### src/rtl/wheel_sched_pkg.sv
// Shared types and helpers for the wheel update scheduler.
//   state_e      - sequencer states
//   acc_width()  - accumulator width that holds SUBSTEPS full-scale forces
//   force_pair_t - (x,y) force pair at the default updater width
package wheel_sched_pkg;

  typedef enum logic [2:0] {
    ST_IDLE    = 3'd0,
    ST_ISSUE   = 3'd1,
    ST_WAIT    = 3'd2,
    ST_NEXT    = 3'd3,
    ST_PUBLISH = 3'd4
  } state_e;

  // SUBSTEPS is a power of two, so log2 extra bits cover SUBSTEPS x full scale.
  function automatic int acc_width(input int force_size, input int substeps);
    return force_size + $clog2(substeps);
  endfunction

  localparam int FORCE_SIZE_DEF = 8;

  typedef struct packed {
    logic signed [FORCE_SIZE_DEF-1:0] y;
    logic signed [FORCE_SIZE_DEF-1:0] x;
  } force_pair_t;

endpackage

### src/rtl/update_watchdog.sv
// Cycle watchdog for one updater request.
//   clk, rst - clock, async active-high reset
//   clear    - restart the count (takes priority over run)
//   run      - count this cycle
//   expire   - high while running on the LIMIT-th counted cycle
module update_watchdog #(
  parameter int  LIMIT = 4096,
  localparam int CNT_W = $clog2(LIMIT + 1)
) (
  input  logic clk,
  input  logic rst,
  input  logic clear,
  input  logic run,
  output logic expire
);

  localparam logic [CNT_W-1:0] LAST = CNT_W'(LIMIT - 1);

  logic [CNT_W-1:0] cnt_q;

  // Saturates at LAST so an ignored expire cannot wrap into a fresh count.
  always_ff @(posedge clk or posedge rst) begin
    if (rst)                         cnt_q <= '0;
    else if (clear)                  cnt_q <= '0;
    else if (run && cnt_q != LAST)   cnt_q <= cnt_q + 1'b1;
  end

  assign expire = run && (cnt_q == LAST);

endmodule

### src/rtl/wheel_update_scheduler.sv
// Frame sequencer for the shared wheel physics updater. Each frame tick runs
// SUBSTEPS passes over all wheels through one updater (begin/done handshake),
// accumulates per-wheel (x,y) force and publishes the totals.
// Optional feature macro: UPDATE_WATCHDOG_EN (per-request timeout -> error_out).
// Ports:
//   clk_in, rst_in   - clock, async active-high reset
//   frame_in         - frame tick; pause_in blocks it while idle
//   begin_out        - one-cycle updater start
//   wheel_sel_out    - wheel routed to the updater
//   done_in,force_in - updater completion and its (x,y) force
//   forces_out       - per-wheel frame totals [wheel][axis], axis 0 = x
//   frame_done_out   - pulse, forces_out just updated
//   busy_out         - not idle
//   overrun_out      - sticky, tick arrived while busy
//   error_out        - sticky, watchdog abort (0 without the macro)
module wheel_update_scheduler
  import wheel_sched_pkg::*;
#(
  parameter int  NUM_WHEELS     = 2,
  parameter int  SUBSTEPS       = 4,
  parameter int  FORCE_SIZE     = 8,
  parameter int  TIMEOUT_CYCLES = 4096,
  localparam int ACC_W          = acc_width(FORCE_SIZE, SUBSTEPS),
  localparam int SEL_W          = $clog2(NUM_WHEELS)
) (
  input  logic                                         clk_in,
  input  logic                                         rst_in,
  input  logic                                         frame_in,
  input  logic                                         pause_in,
  output logic                                         begin_out,
  output logic [SEL_W-1:0]                             wheel_sel_out,
  input  logic                                         done_in,
  input  logic signed [1:0][FORCE_SIZE-1:0]            force_in,
  output logic signed [NUM_WHEELS-1:0][1:0][ACC_W-1:0] forces_out,
  output logic                                         frame_done_out,
  output logic                                         busy_out,
  output logic                                         overrun_out,
  output logic                                         error_out
);

  localparam int SUB_W = $clog2(SUBSTEPS);
  localparam int EXT_W = ACC_W - FORCE_SIZE;
  localparam logic [SEL_W-1:0] LAST_WHEEL = SEL_W'(NUM_WHEELS - 1);
  localparam logic [SUB_W-1:0] LAST_SUB   = SUB_W'(SUBSTEPS - 1);

  if (NUM_WHEELS < 2 || SUBSTEPS < 2 || TIMEOUT_CYCLES < 2) begin : g_bad_params
    $error("wheel_update_scheduler: NUM_WHEELS, SUBSTEPS, TIMEOUT_CYCLES must be >= 2");
  end

  state_e                              state_q, state_d;
  logic [SUB_W-1:0]                    substep_q;
  logic [NUM_WHEELS-1:0][1:0][ACC_W-1:0] acc;
  logic                                start, accept, wd_expire;

  assign start  = (state_q == ST_IDLE) && frame_in && !pause_in;
  assign accept = (state_q == ST_WAIT) && done_in;

  always_comb begin
    state_d = state_q;
    case (state_q)
      ST_IDLE:    if (start) state_d = ST_ISSUE;
      ST_ISSUE:   state_d = ST_WAIT;
      // A done in the expiry cycle still counts; abort only without one.
      ST_WAIT:    if (done_in)        state_d = ST_NEXT;
                  else if (wd_expire) state_d = ST_IDLE;
      ST_NEXT:    if (wheel_sel_out != LAST_WHEEL || substep_q != LAST_SUB) state_d = ST_ISSUE;
                  else                                                      state_d = ST_PUBLISH;
      ST_PUBLISH: state_d = ST_IDLE;
      default:    state_d = ST_IDLE;
    endcase
  end

  // Status outputs are registered from the next state so they line up with it.
  always_ff @(posedge clk_in or posedge rst_in) begin
    if (rst_in) begin
      state_q        <= ST_IDLE;
      begin_out      <= 1'b0;
      busy_out       <= 1'b0;
      frame_done_out <= 1'b0;
      overrun_out    <= 1'b0;
      wheel_sel_out  <= '0;
      substep_q      <= '0;
      forces_out     <= '0;
    end else begin
      state_q        <= state_d;
      begin_out      <= (state_d == ST_ISSUE);
      busy_out       <= (state_d != ST_IDLE);
      frame_done_out <= (state_d == ST_PUBLISH);
      if (frame_in && state_q != ST_IDLE) overrun_out <= 1'b1;
      if (start) begin
        wheel_sel_out <= '0;
        substep_q     <= '0;
      end
      if (state_q == ST_NEXT) begin
        if (wheel_sel_out != LAST_WHEEL) begin
          wheel_sel_out <= wheel_sel_out + 1'b1;
        end else begin
          wheel_sel_out <= '0;
          if (substep_q != LAST_SUB) substep_q <= substep_q + 1'b1;
        end
      end
      // Last accumulate happened on the WAIT->NEXT edge, so acc is final here.
      if (state_d == ST_PUBLISH) forces_out <= acc;
    end
  end

  // Per-wheel accumulators; sign-extended adds never wrap at ACC_W.
  for (genvar w = 0; w < NUM_WHEELS; w++) begin : g_wheel
    logic [1:0][ACC_W-1:0] acc_q;
    logic                  hit;
    assign hit    = accept && (wheel_sel_out == SEL_W'(w));
    assign acc[w] = acc_q;
    always_ff @(posedge clk_in or posedge rst_in) begin
      if (rst_in) begin
        acc_q <= '0;
      end else if (start) begin
        acc_q <= '0;
      end else if (hit) begin
        for (int a = 0; a < 2; a++)
          acc_q[a] <= acc_q[a] + {{EXT_W{force_in[a][FORCE_SIZE-1]}}, force_in[a]};
      end
    end
  end

`ifdef UPDATE_WATCHDOG_EN
  // Count starts at the ISSUE cycle, so expiry lands TIMEOUT_CYCLES after begin.
  update_watchdog #(.LIMIT(TIMEOUT_CYCLES)) u_watchdog (
    .clk    (clk_in),
    .rst    (rst_in),
    .clear  (state_d == ST_ISSUE),
    .run    (state_q == ST_ISSUE || state_q == ST_WAIT),
    .expire (wd_expire)
  );

  always_ff @(posedge clk_in or posedge rst_in) begin
    if (rst_in)                                          error_out <= 1'b0;
    else if (state_q == ST_WAIT && !done_in && wd_expire) error_out <= 1'b1;
  end
`else
  assign wd_expire = 1'b0;
  assign error_out = 1'b0;
`endif

endmodule

### config.mk
export PLATFORM = ihp-sg13g2
export DESIGN_NAME = wheel_update_scheduler
export DESIGN_NICKNAME = d
export VERILOG_FILES = /design/src/rtl/wheel_sched_pkg.sv /design/src/rtl/update_watchdog.sv /design/src/rtl/wheel_update_scheduler.sv
export SDC_FILE = /design/constraint.sdc
export NUM_CORES = 1
export LEC_CHECK = 0
export ABC_CLOCK_PERIOD_IN_PS = 2800
export BUFFER_PORTS_ARGS = -buffer_cell sg13g2_buf_2
export CAP_MARGIN = 20
export CORE_MARGIN = 24
export CORE_UTILIZATION = 25
export CTS_CLUSTER_SIZE = 8
export DETAILED_ROUTE_END_ITERATION = 10
export PLACE_DENSITY_LB_ADDON = 0.2
export SLEW_MARGIN = 0
export SYNTH_ARGS = -nofsm -noshare
export SYNTH_HDL_FRONTEND = slang
export SYNTH_SLANG_ARGS = --single-unit
### constraint.sdc
create_clock -name clk_in -period 2.8 [get_ports clk_in]
set_input_delay 0.14 -clock clk_in [delete_from_list [all_inputs] [get_ports clk_in]]
set_output_delay 0.14 -clock clk_in [all_outputs]
set_load 0.02 [all_outputs]
* Yosys cells after proc, flatten, opt, wreduce, memory -nomap -nowiden
Cells that the tools add are included.
** Storage, ports and cells
- Bits in registers :: 90
- Input bits :: 21
- Output and inout port bits :: 46
** Operators by class
- $add $sub $neg :: 6
- Equal/unequal tests :: 6
- Multiplexer cells :: 15
- Bitwise logic cells :: 1
- Reduce and logical (&&, ||, !) cells :: 14
** Operators by type and width (count)
- two-way mux 20 bit :: 4
- adder 10 bit :: 4
- one-hot mux 3 bit (4 select lines) :: 1
- two-way mux 3 bit :: 3
- two-way mux 2 bit :: 4
- == test 3 x 1 -> 1 bit (second input constant) :: 2
- == test 3 x 2 -> 1 bit (second input constant) :: 2
- logical AND 1 bit :: 6
- nonzero test 2 bit :: 3
- nonzero test 3 bit :: 2
- == test 3 bit (second input constant) :: 1
- zero test 3 bit :: 1
- two-way mux 1 bit :: 3
- adder 2 x 1 -> 2 bit (second input constant) :: 1
- inequality test 2 bit (second input constant) :: 1
- adder 1 bit (second input constant) :: 1
- zero test 1 bit :: 1
- logical OR 1 bit :: 1
- inverter 1 bit :: 1

* Logic depth before layout (Yosys ltp)
Gate-level depths: netlist of the first run.
- Depth after elaboration :: 7
- Depth in mapped cells :: 10
- Gate-level depth less buffers :: 8

* Least setup slack after synthesis of the first run
OpenSTA, ideal clock, no wires.
- Kind :: input -> register
- From :: input port force_in[1] in the netlist's numbering
- To :: register g_wheel[1].acc_q, in the netlist acc[29]
- Library setup time :: 0.120 ns
- Arrival :: 1.319 ns
- Data required time :: 2.680 ns
- Setup slack :: 1.361 ns
- Cell stages on the path :: 9
- Path through :: buf_8 > or2_1 > a221oi_1 > a21oi_2 > nor4_2 > o21ai_1 > mux2_1 > or3_1 > a21oi_2
** Between the ends
- Word-level cells in the longest chain between the ends :: 3
** RTL lines
- from (decl) :: RTL line wheel_update_scheduler.sv:33 : input logic signed [1:0][FORCE_SIZE-1:0] force_in,
- adder 10 bit :: RTL line wheel_update_scheduler.sv:120 : acc_q[a] <= acc_q[a] + {{EXT_W{force_in[a][FORCE_SIZE-1]}}, force_in[a]};
- two-way mux 20 bit :: RTL line wheel_update_scheduler.sv:118 : end else if (hit) begin
- two-way mux 20 bit :: RTL line wheel_update_scheduler.sv:116 : end else if (start) begin
- to (signal, indexed assignment) :: RTL line wheel_update_scheduler.sv:120
- to (decl) :: RTL line wheel_update_scheduler.sv:109 : logic [1:0][ACC_W-1:0] acc_q;
Every way passes these cells. The select of a mux whose other input is x is not followed.
A chain may end at the register's enable or synchronous reset.

* Final worst setup path of the first run
- From :: register state_q[1]
- To :: register forces_out[0] in the netlist's numbering
** Between the ends
- Word-level cells in the longest chain between the ends :: 6
- Elaborated cells between the ends (all ways) :: 10
- Those cells by class :: 4 x eq/ne; 3 x mux; 3 x reduce/logical
** RTL lines
- from (decl) :: RTL line wheel_update_scheduler.sv:50 : state_e state_q, state_d;
- from (signal assigned) :: RTL line wheel_update_scheduler.sv:85 : state_q <= state_d;
- zero test 3 bit :: RTL line wheel_update_scheduler.sv:55, wheel_update_scheduler.sv:60
- logical AND 1 bit (2 in series) :: RTL line wheel_update_scheduler.sv:55 : assign start = (state_q == ST_IDLE) && frame_in && !pause_in;
- two-way mux 3 bit :: RTL line wheel_update_scheduler.sv:61 : ST_IDLE: if (start) state_d = ST_ISSUE;
- one-hot mux 3 bit (4 select lines) * :: RTL line wheel_update_scheduler.sv:60 : case (state_q)
- == test 3 bit * :: RTL line wheel_update_scheduler.sv:103 : if (state_d == ST_PUBLISH) forces_out <= acc;
- to (signal assigned) :: RTL line wheel_update_scheduler.sv:83 : forces_out <= '0;
- to (signal assigned) :: RTL line wheel_update_scheduler.sv:103
- to (decl) :: RTL line wheel_update_scheduler.sv:34 : output logic signed [NUM_WHEELS-1:0][1:0][ACC_W-1:0] forces_out,
Every way passes the cells marked *; elsewhere a longest branch is shown, timed or not.

==> impl_metrics.py, run 1 <==
metrics = {
    "timing": {
        "final_max_slew_viol_count": 0,
        "fmax_mhz": 557,
        "skew_ps": 20.7,
        "hold_violations": 0,
        "setup_ws_ps": 1010,
        "fin_crit_sh": 0.641,
        "rsz0062_at_grt": "no",
        "whs_ps": 46.6,
        "setup_viol": 0,
        "tightest_slew_ps": 393,
        "maxSlewHeadroom": 0.843,
        "drv_fanout": 1,
        "post-route-min-period_ps": 1790,
        "setup_tns_ps": 0,
    },
    "grt": {
        "grt_start_max_net_pins": 17,
        "grt_pass1_wl_um": 28600,
        "grtUsageTotal": 0.0443,
        "grt_overflow": 0,
        "antenna_found_initial": 0,
        "grt_pass1_vias": 4116,
    },
    "hold_path": {
        "hp-class": "in2reg",
    },
    "critical_path": {
        "crit_top_cell": "buf_1",
        "cpPeakStageDelay_ps": 290,
        "path_cells": "nor2b_1, nand3_1, inv_1, and3_1, buf_1, buf_1, mux2_1",
        "cp.required_ps": 2990,
        "crit_arrival_ps": 1980,
        "r2r_slack_ps": 1010,
        "cp_top_family": "simple AND/OR/NAND/NOR gates",
        "slowest_stage": "buf_1",
        "cp-end-kind": "flop",
        "crit_buf_inv": 3,
        "cp-start-kind": "flop",
        "crit_type": "reg2reg",
        "worstPathMaxFanout": 8,
    },
    "clocking": {
        "cts_tree": "done",
        "path_clk_slew_ps": 30,
        "cts.sinks": 89,
        "clockBufferDepth": 2,
        "h-tree-depth": 4,
        "post-cts-setup-buffers": 0,
        "cts_root_buf": "buf_8",
        "cts_made_buffers": 17,
        "postCtsResizedCells": 0,
        "clock_latency_ps": 310,
        "holdBufCountCts": 0,
    },
    "floorplan": {
        "start_util": 0.257,
        "io_pins": 67,
        "die_x_um": 238,
        "rows": 49,
        "die_area_mm2": 0.0568,
        "chipHeight_um": 238,
        "fp.coreArea_mm2": 0.0352,
        "tap_cells": 0,
    },
    "finish": {
        "fin_area_mm2": 0.0103,
        "multi_input_area_mm2": 0.00420,
        "layout.nets": 642,
        "diodes": 0,
        "seq_area_mm2": 0.00436,
        "drive_gt1_frac": 0.145,
        "fin_cells": 626,
        "syn2layout_area_growth_pct": 14.1,
        "fillCellCount": 2363,
    },
    "synthesis": {
        "synth_top_area_cell": "dfrbpq_1",
        "synth_warnings": 1,
        "syn_inst": 538,
        "synth_seq_cells": 89,
        "synth.area.top_cells": "dfrbpq_1, mux2_1, o21ai_1, a21oi_1, nor2_1",
        "syn-num-nets": 559,
        "yosysMostFrequentCell": "dfrbpq_1",
        "synth_commonest_cells": "dfrbpq_1, o21ai_1, mux2_1",
        "syn_area_per_cell_um2": 16.8,
        "yosysSeqAreaShare": 0.481,
        "synth_cell_types": 32,
        "synth_top_area_share": 0.481,
        "synth_ff_type": "dfrbpq_1",
        "syn-cell-area_mm2": 0.00906,
    },
    "place": {
        "dpl.hpwl_um": 14700,
        "place.gp.congestion": 0.502,
        "port_buffers": 65,
        "pre_cts_ws_ps": 984,
        "placed_area_mm2": 0.00955,
        "dp_cells": 602,
    },
    "status": {
        "status": "complete, but fails checks",
        "violations": "max-fanout violations",
    },
    "pwr": {
        "cellPowerDensity_mw_per_mm2": 494,
        "cellLeakagePower_nw": 1600,
        "peakVddDrop_uv": 6150,
    },
    "routing": {
        "via_per_inst": 6.34,
        "drtPass1Iterations": 4,
        "routed_wl_um": 18700,
        "drc": 0,
        "antenna_left": 0,
        "wl_per_cell_um": 29.9,
        "vias": 3970,
        "drt-initial-drc-count": 146,
    },
    "run": {
        "maxCapViolations": 0,
    },
}
-- sequential cells by signal, indices dropped and copies added (netlist names) --
name and flops:
wheel_sel_out 1, forces_out 40, substep_q 2, overrun_out 1
busy_out 1, acc 40, state_q 2, frame_done_out 1
begin_out 1
-- layer usage --
layer	vias to the layer above	GRT usage	wire (µm)
Metal5	-	0	4
Metal2	1815	0.107	10200
Metal1	2103	-	-
Metal4	2	0	164
Metal3	50	0.0733	8310
-- power breakdown --
group | switching (mW) | internal [mW]
clock network | 0.409 | 0.863
registers | 0.263 | 2.35
logic | 0.684 | 0.535
-- path summary, 6_finish.rpt --
| check | from | endpoint | cells after the start |
|---|---|---|---|
| min in group asynchronous | rst_in | acc[7] | 2 |
| min reg2reg | overrun_out | overrun_out | 1 |
| max reg2reg | state_q[1] | forces_out[0] | 7 |
| max | state_q[1] | forces_out[0] | 7 |
| max in group asynchronous | rst_in | forces_out[12] | 5 |
| min | frame_in | overrun_out | 3 |
-- tightest hold or removal path, cell delays in order --
cell,delay [ps]
buf_2,60
nand2b_1,40
nand2b_1,50
-- layout by cell type (no fill, tap or decap), drive strengths merged, types with 10 or more instances in the layout --
master	Yosys	routed
nor3	17	17
dfrbpq	89	89
nor2	46	46
xor2	11	11
mux2	50	50
a21o	19	19
inv	25	32
a22oi	10	10
o21ai	61	61
or2	11	11
xnor2	19	19
buf	36	117
a21oi	40	40
nand2	38	38
-- area by class of cell --
cell class | count | area share
repair buffers | 100 | 0.0821
flip-flops and latches | 89 | 0.422
multi-input cells | 387 | 0.406
tie cells | 1 | 0.000702
clock buffers | 17 | 0.0725
inverters | 25 | 0.0132
clock inverters | 7 | 0.00368
-- stage by stage --
| step | power [mW] | util |
|---|---|---|
| 2_1_floorplan | 3.46 | - |
| 3_3_place_gp | 3.85 | 0.271 |
| 3_5_place_dp | 3.88 | 0.271 |
| 4_1_cts | 5.17 | 0.294 |
| 5_1_grt | 5.39 | 0.294 |
| 6_report | 5.10 | 0.294 |
-- cells by family after synthesis --
logic type,after synthesis,share of synthesized area
compound gates,137,0.152
xor+xnor,30,0.0481
buf+inv,61,0.0545
flops,89,0.481
mux,50,0.100
other cells,1,0.000801
simple gates,170,0.163
Note: power is estimated with default switching activity, not from simulation.
==> run 2: changes to the inputs <==
Settings changed: ABC_AREA set to 1, ABC_CLOCK_PERIOD_IN_PS 2800 to 1600.
Clock period 2.8 ns to 1.6 ns, I/O delays scaled along.
==> run 2 against run 1 <==
Effect of this change:
- the flow still finishes with violations (max-fanout violations)
- non-clock buffer count rose by 18
- synthesized cell count rose by 3.0%
- sequential share of layout area rose by 1.3 points
- flip-flop and latch count did not move
- count of clock-buffer cells in the layout did not move
- global-route usage barely moved
- die area fell by 6.3%
- hold slack improved by 20 ps
- via count fell by 2.4%
- first-iteration DRC count fell by 41%
- cell area fell by 2.9%
- critical path type is now in2reg
- critical endpoint is now acc[8]
==> impl_metrics.py, run 2 <==
metrics = {
    "pwr": {
        "seqPwrFrac": 0.495,
        "power.switching_mw": 2.72,
        "switching_share": 0.283,
        "p_comb_frac": 0.273,
        "cellPowerDensity_mw_per_mm2": 955,
        "power.internal_mw": 6.87,
        "pwr-share-clk": 0.232,
        "cellLeakagePower_nw": 1450,
        "peakVddDrop_uv": 16000,
        "finalPower_mw": 9.59,
    },
    "run": {
        "maxCapViolations": 0,
    },
    "floorplan": {
        "io_pins": 67,
        "chipHeight_um": 231,
        "tap_cells": 0,
        "die_area_mm2": 0.0532,
        "die_x_um": 231,
        "fp.coreArea_mm2": 0.0324,
        "rows": 47,
        "start_util": 0.258,
    },
    "finish": {
        "final_cell_mix": "dfrbpq_1, nand2_1, buf_2, inv_1, nor2_1",
        "fin_cells": 679,
        "layout.nets": 695,
        "syn2layout_area_growth_pct": 20.3,
        "fillCellCount": 2167,
        "utilization": 0.310,
        "final_common_cell": "dfrbpq_1",
        "diodes": 0,
        "drive_gt1_frac": 0.181,
    },
    "synthesis": {
        "synth_warnings": 1,
        "synth.area.top_cells": "dfrbpq_1, a21oi_1, nand2_1, o21ai_1, nor2_1",
        "synth_ff_type": "dfrbpq_1",
        "yosysSeqAreaShare": 0.522,
        "syn_area_per_cell_um2": 15.1,
        "synth_commonest_cells": "dfrbpq_1, nand2_1, nor2_1",
        "synth_top_area_share": 0.522,
        "syn-cell-area_mm2": 0.00835,
        "syn-num-nets": 575,
        "synth_seq_cells": 89,
        "syn_inst": 554,
        "synth_cell_types": 25,
        "yosysMostFrequentCell": "dfrbpq_1",
        "synth_top_area_cell": "dfrbpq_1",
    },
    "critical_path": {
        "r2r-start": "acc[1]",
        "r2r-end": "acc[8]",
        "cp.required_ps": 1780,
        "r2r_cells": 17,
        "r2r_slack_ps": 120,
        "worstPathMaxFanout": 5,
        "crit_arrival_ps": 1670,
        "crit_top_cell": "nand2_2",
        "slowest_stage": "dlygate4sd3_1",
        "path_cells": "dlygate4sd3_1, buf_2, nand2_2, o21ai_1, nand2_1, nand2_2, nand2_2, nand2_2, nand2_2, nand2_2, nand2_1, nand2_2, nand2_2, nand2_2, nand2_1, nand2_1, nor2_1, nand3b_1, nand2_1",
        "cpPeakStageDelay_ps": 360,
        "crit_start": "force_in[0]",
        "cp-start-kind": "input port",
        "setup.worst_path.end": "acc[8]",
        "crit_type": "in2reg",
        "cp-end-kind": "flop",
    },
    "timing": {
        "post-route-min-period_ps": 1490,
        "hold_violations": 0,
        "tightest_slew_ps": 250,
        "fmax_mhz": 672,
        "maxSlewHeadroom": 0.900,
        "setup_viol": 0,
        "final_max_slew_viol_count": 0,
        "fin_crit_sh": 0.930,
        "whs_ps": 66.6,
        "skew_ps": 3.13,
        "drv_fanout": 1,
        "setup_ws_ps": 111,
    },
    "grt": {
        "grt_overflow": 0,
        "grt_pass1_wl_um": 27000,
        "grt_start_max_net_pins": 17,
        "grtUsageTotal": 0.0445,
        "grt_pass1_vias": 4067,
        "antenna_found_initial": 0,
    },
    "routing": {
        "wl_metal4_um": 154,
        "vias": 3873,
        "via_per_inst": 5.70,
        "antenna_left": 0,
        "wl_per_cell_um": 25.5,
        "drtPass1Iterations": 5,
        "metal2_length_um": 9100,
        "routed_wl_um": 17300,
        "drc": 0,
        "drt-initial-drc-count": 86,
        "routed-wl-metal3_um": 8060,
    },
    "place": {
        "dpl.hpwl_um": 13700,
        "port_buffers": 65,
        "dp_cells": 650,
        "place.gp.congestion": 0.485,
        "pre_cts_ws_ps": 156,
    },
    "clocking": {
        "cts_made_buffers": 17,
        "cts_root_buf": "buf_8",
        "cts.sinks": 89,
        "cts_tree": "done",
        "path_clk_slew_ps": 30,
        "clock_latency_ps": 300,
        "h-tree-depth": 4,
        "clockBufferDepth": 2,
    },
    "hold_path": {
        "hp-class": "in2async",
    },
    "status": {
        "status": "complete, but fails checks",
        "violations": "max-fanout violations",
    },
}
[run 2: cell types whose count changed after synthesis, moves of 17 or more]
cell,before,now
nand2_2,0,27
xnor2_1,19,2
nor2_1,44,68
nand2_1,38,77
buf_1,24,7
inv_1,25,62
a21o_1,19,1
a21oi_1,38,62
mux2_1,49,7
[run 2: power by group through the flow]
| stage | Clock (mW) | Sequential (mW) | Combinational (mW) |
|---|---|---|---|
| global placement | 0 | 4.76 | 2.61 |
| floorplan | 0 | 4.97 | 1.49 |
| finish | 2.22 | 4.75 | 2.62 |
| detailed placement | 0 | 4.78 | 2.65 |
| CTS | 2.27 | 4.76 | 2.68 |
| global route | 2.37 | 4.83 | 2.97 |
[run 2: logic make-up after synthesis]
family,count (synthesis),synth area share
and+or+nand+nor,234,0.234
AOI/OAI and AO/OA,124,0.136
DFF,89,0.522
buffers and inverters,80,0.0587
xor gates and xnor gates,19,0.0330
muxes,7,0.0152
other,1,0.000869
[run 2: metrics by stage]
stage | area [µm²] | setup TNS, ps
after floorplan | 8350 | 0
after global placement | 9190 | 0
after detailed placement | 9190 | 0
after CTS | 10000 | 0
after global routing | 10000 | -1.69
final | 10000 | 0
[run 2: worst max-delay path, delay by kind of cell]
kind	cells	cell delay (ps)
buf+inv	2	470
simple gates	16	960
compound gates	1	150
[run 2: final cells by class]
cell class              count  area, µm²  share of cell area
tie cells                   1       7.26            0.000723
flip-flops and latches     89       4360               0.434
clock inverters             7       38.1             0.00379
inverters                  63        350              0.0349
repair buffers            118       1040               0.104
clock buffers              17        749              0.0746
multi-input cells         384       3490               0.348
[run 2: how the worst min path moves through the flow]
stage	startpoint	end	slack, ps	depth (start not counted)
after floorplan	force_in[8]	acc[10]	210	2
after global placement	overrun_out	overrun_out	270	1
after detailed placement	overrun_out	overrun_out	280	1
after CTS	rst_in	acc[35]	70	2
after global routing	rst_in	acc[35]	70	2
final	rst_in	acc[35]	70	2
[run 2: what timing repair did]
action                                  in CTS  in global routing
endpoints found under the hold margin        4                  0
resized for setup                            0                  1
setup buffers                                0                  2
hold buffers                                 3                  0
endpoints found under the setup margin       0                  4
[run 2: layer usage]
layer   vias to the layer above  part of all wire  track usage
Metal4                        0            0.0089            0
Metal2                     1719              0.53        0.104
Metal5                        -                 0            0
Metal1                     2120                 -            -
Metal3                       34              0.47       0.0768
==> run 3: changes to the inputs <==
Settings changed: CORE_UTILIZATION 25 to 45, PLACE_DENSITY set to 0.7, PLACE_DENSITY_LB_ADDON 0.2 to not set.
==> run 3 against run 2 <==
Effect of this change:
- the run still ends with max-fanout violations unresolved
- die area decreased by 36%
- worst setup slack improved by 27 ps
- hold slack lost 46 ps
- via count increased by 2.3%
- cell count fell by 0.29%
- maximum frequency rose by 1.8%
- first-iteration DRC count is 130% higher
- critical endpoint is now acc[29]
- largest cell class unchanged
==> impl_metrics.py, run 3 (synthesized netlist as in run 2, its figures left out) <==
metrics = {
    "critical_path": {
        "cpPeakStageDelay_ps": 360,
        "path_cells": "dlygate4sd3_1, buf_2, nand2_2, o21ai_1, nand2_1, and2_1, a21oi_2, nand2_1, nand3_1, nand3_1, nand2_1, nand2_2, nand2_2, nand3_1, nand2_1, nor2_1",
        "worstPathMaxFanout": 5,
        "cp-end-kind": "flop",
        "crit_top_cell": "nand2_1",
        "crit_arrival_ps": 1690,
        "slowest_stage": "dlygate4sd3_1",
        "cp-start-kind": "input port",
        "crit_type": "in2reg",
        "cp.required_ps": 1820,
    },
    "pwr": {
        "p_comb_frac": 0.301,
        "peakVddDrop_uv": 10700,
        "power.switching_mw": 2.57,
        "pwr-share-clk": 0.153,
        "finalPower_mw": 8.69,
        "seqPwrFrac": 0.545,
        "switching_share": 0.296,
        "cellPowerDensity_mw_per_mm2": 902,
        "cellLeakagePower_nw": 571,
        "power.internal_mw": 6.12,
    },
    "timing": {
        "whs_ps": 20.7,
        "setup_tns_ps": 0,
        "rsz0062_at_grt": "no",
        "maxSlewHeadroom": 0.897,
        "fmax_mhz": 684,
        "tightest_slew_ps": 259,
        "drv_fanout": 1,
        "setup_ws_ps": 138,
        "final_max_slew_viol_count": 0,
        "fin_crit_sh": 0.914,
        "post-route-min-period_ps": 1460,
        "hold_violations": 0,
        "setup_viol": 0,
        "skew_ps": 3.57,
    },
    "routing": {
        "drtPass1Iterations": 4,
        "routed_wl_um": 16100,
        "drc": 0,
        "wl_per_cell_um": 23.8,
        "antenna_left": 0,
        "drt-initial-drc-count": 196,
        "vias": 3962,
        "via_per_inst": 5.85,
    },
    "run": {
        "maxCapViolations": 0,
    },
    "floorplan": {
        "fp.coreArea_mm2": 0.0180,
        "start_util": 0.465,
        "io_pins": 67,
        "chipHeight_um": 184,
        "rows": 35,
        "tap_cells": 0,
        "die_area_mm2": 0.0339,
        "die_x_um": 184,
    },
    "finish": {
        "final_cell_mix": "dfrbpq_1, nand2_1, buf_2, inv_1, nor2_1",
        "drive_gt1_frac": 0.176,
        "final_common_cell": "dfrbpq_1",
        "layout.nets": 693,
        "diodes": 0,
        "fin_area_mm2": 0.00963,
        "fillCellCount": 1030,
        "syn2layout_area_growth_pct": 15.4,
    },
    "clocking": {
        "h-tree-depth": 4,
        "cts_tree": "done",
        "path_clk_slew_ps": 40,
        "cts.sinks": 89,
        "clockBufferDepth": 2,
        "cts_made_buffers": 17,
        "clock_latency_ps": 340,
        "cts_root_buf": "buf_4",
    },
    "status": {
        "status": "complete, but fails checks",
        "violations": "max-fanout violations",
    },
    "grt": {
        "grt_overflow": 0,
        "grt_pass1_vias": 4044,
        "antenna_found_initial": 0,
        "grt_pass1_wl_um": 25700,
        "grt_start_max_net_pins": 17,
        "grtUsageTotal": 0.0660,
    },
    "place": {
        "place.gp.congestion": 0.503,
        "dpl.hpwl_um": 12900,
        "port_buffers": 65,
        "placed_area_mm2": 0.00915,
        "pre_cts_ws_ps": 152,
    },
    "hold_path": {
        "hp-class": "in2async",
    },
}
## run 3: per-stage QoR
step | utilization | cells
finish | 0.536 | 677
CTS | 0.536 | 676
floorplan | - | 554
detailed placement | 0.509 | 649
global route | 0.536 | 677
global placement | 0.509 | 649
## run 3: path summary, 6_finish.rpt
| check | startpoint | endpoint | slack [ps] | depth (start not counted) |
|---|---|---|---|---|
| setup / recovery | force_in[0] | acc[29] | 140 | 16 |
| hold / removal | rst_in | acc[28] | 20 | 2 |
| setup reg to reg | acc[20] | acc[29] | 150 | 14 |
| hold reg to reg | overrun_out | overrun_out | 280 | 1 |
| max in group asynchronous | rst_in | acc[18] | 1030 | 4 |
| min in group clk_in | pause_in | acc[30] | 70 | 5 |
## run 3: metal layers
metal   track usage  routed length [µm]
Metal4      0.00186                 574
Metal2        0.166                8500
Metal3        0.104                7060
Metal5            0                   0
## run 3: repair_timing
item                                   in CTS  in global routing
resized for setup                           0                  1
setup endpoints to repair                   0                  1
setup buffers                               0                  1
endpoints found under the hold margin       5                  0
hold buffers                                3                  0
## run 3: worst max-delay path, delay by kind of cell
kind	cells	cell delay, ps
and+or+nand+nor	12	900
AOI/OAI and AO/OA	2	240
buffers and inverters	2	470
## run 3: power by group through the flow
| stage | clock (mW) | sequential (mW) | combinational, mW |
|---|---|---|---|
| after CTS | 1.36 | 4.74 | 2.66 |
| final | 1.33 | 4.74 | 2.62 |
| after global routing | 1.45 | 4.83 | 2.95 |
| after global placement | 0 | 4.74 | 2.54 |
| after floorplan | 0 | 4.97 | 1.49 |
| after detailed placement | 0 | 4.77 | 2.64 |
## run 3: area by class of cell
| cell class | instances | area [µm²] | area share |
|---|---|---|---|
| Sequential cell | 89 | 4360 | 0.453 |
| Multi-Input combinational cell | 384 | 3490 | 0.362 |
| Timing Repair Buffer | 116 | 994 | 0.103 |
| Clock buffer | 17 | 392 | 0.0407 |
| Inverter | 63 | 350 | 0.0363 |
| Clock inverter | 7 | 38.1 | 0.00395 |
| Tie cell | 1 | 7.26 | 0.000753 |
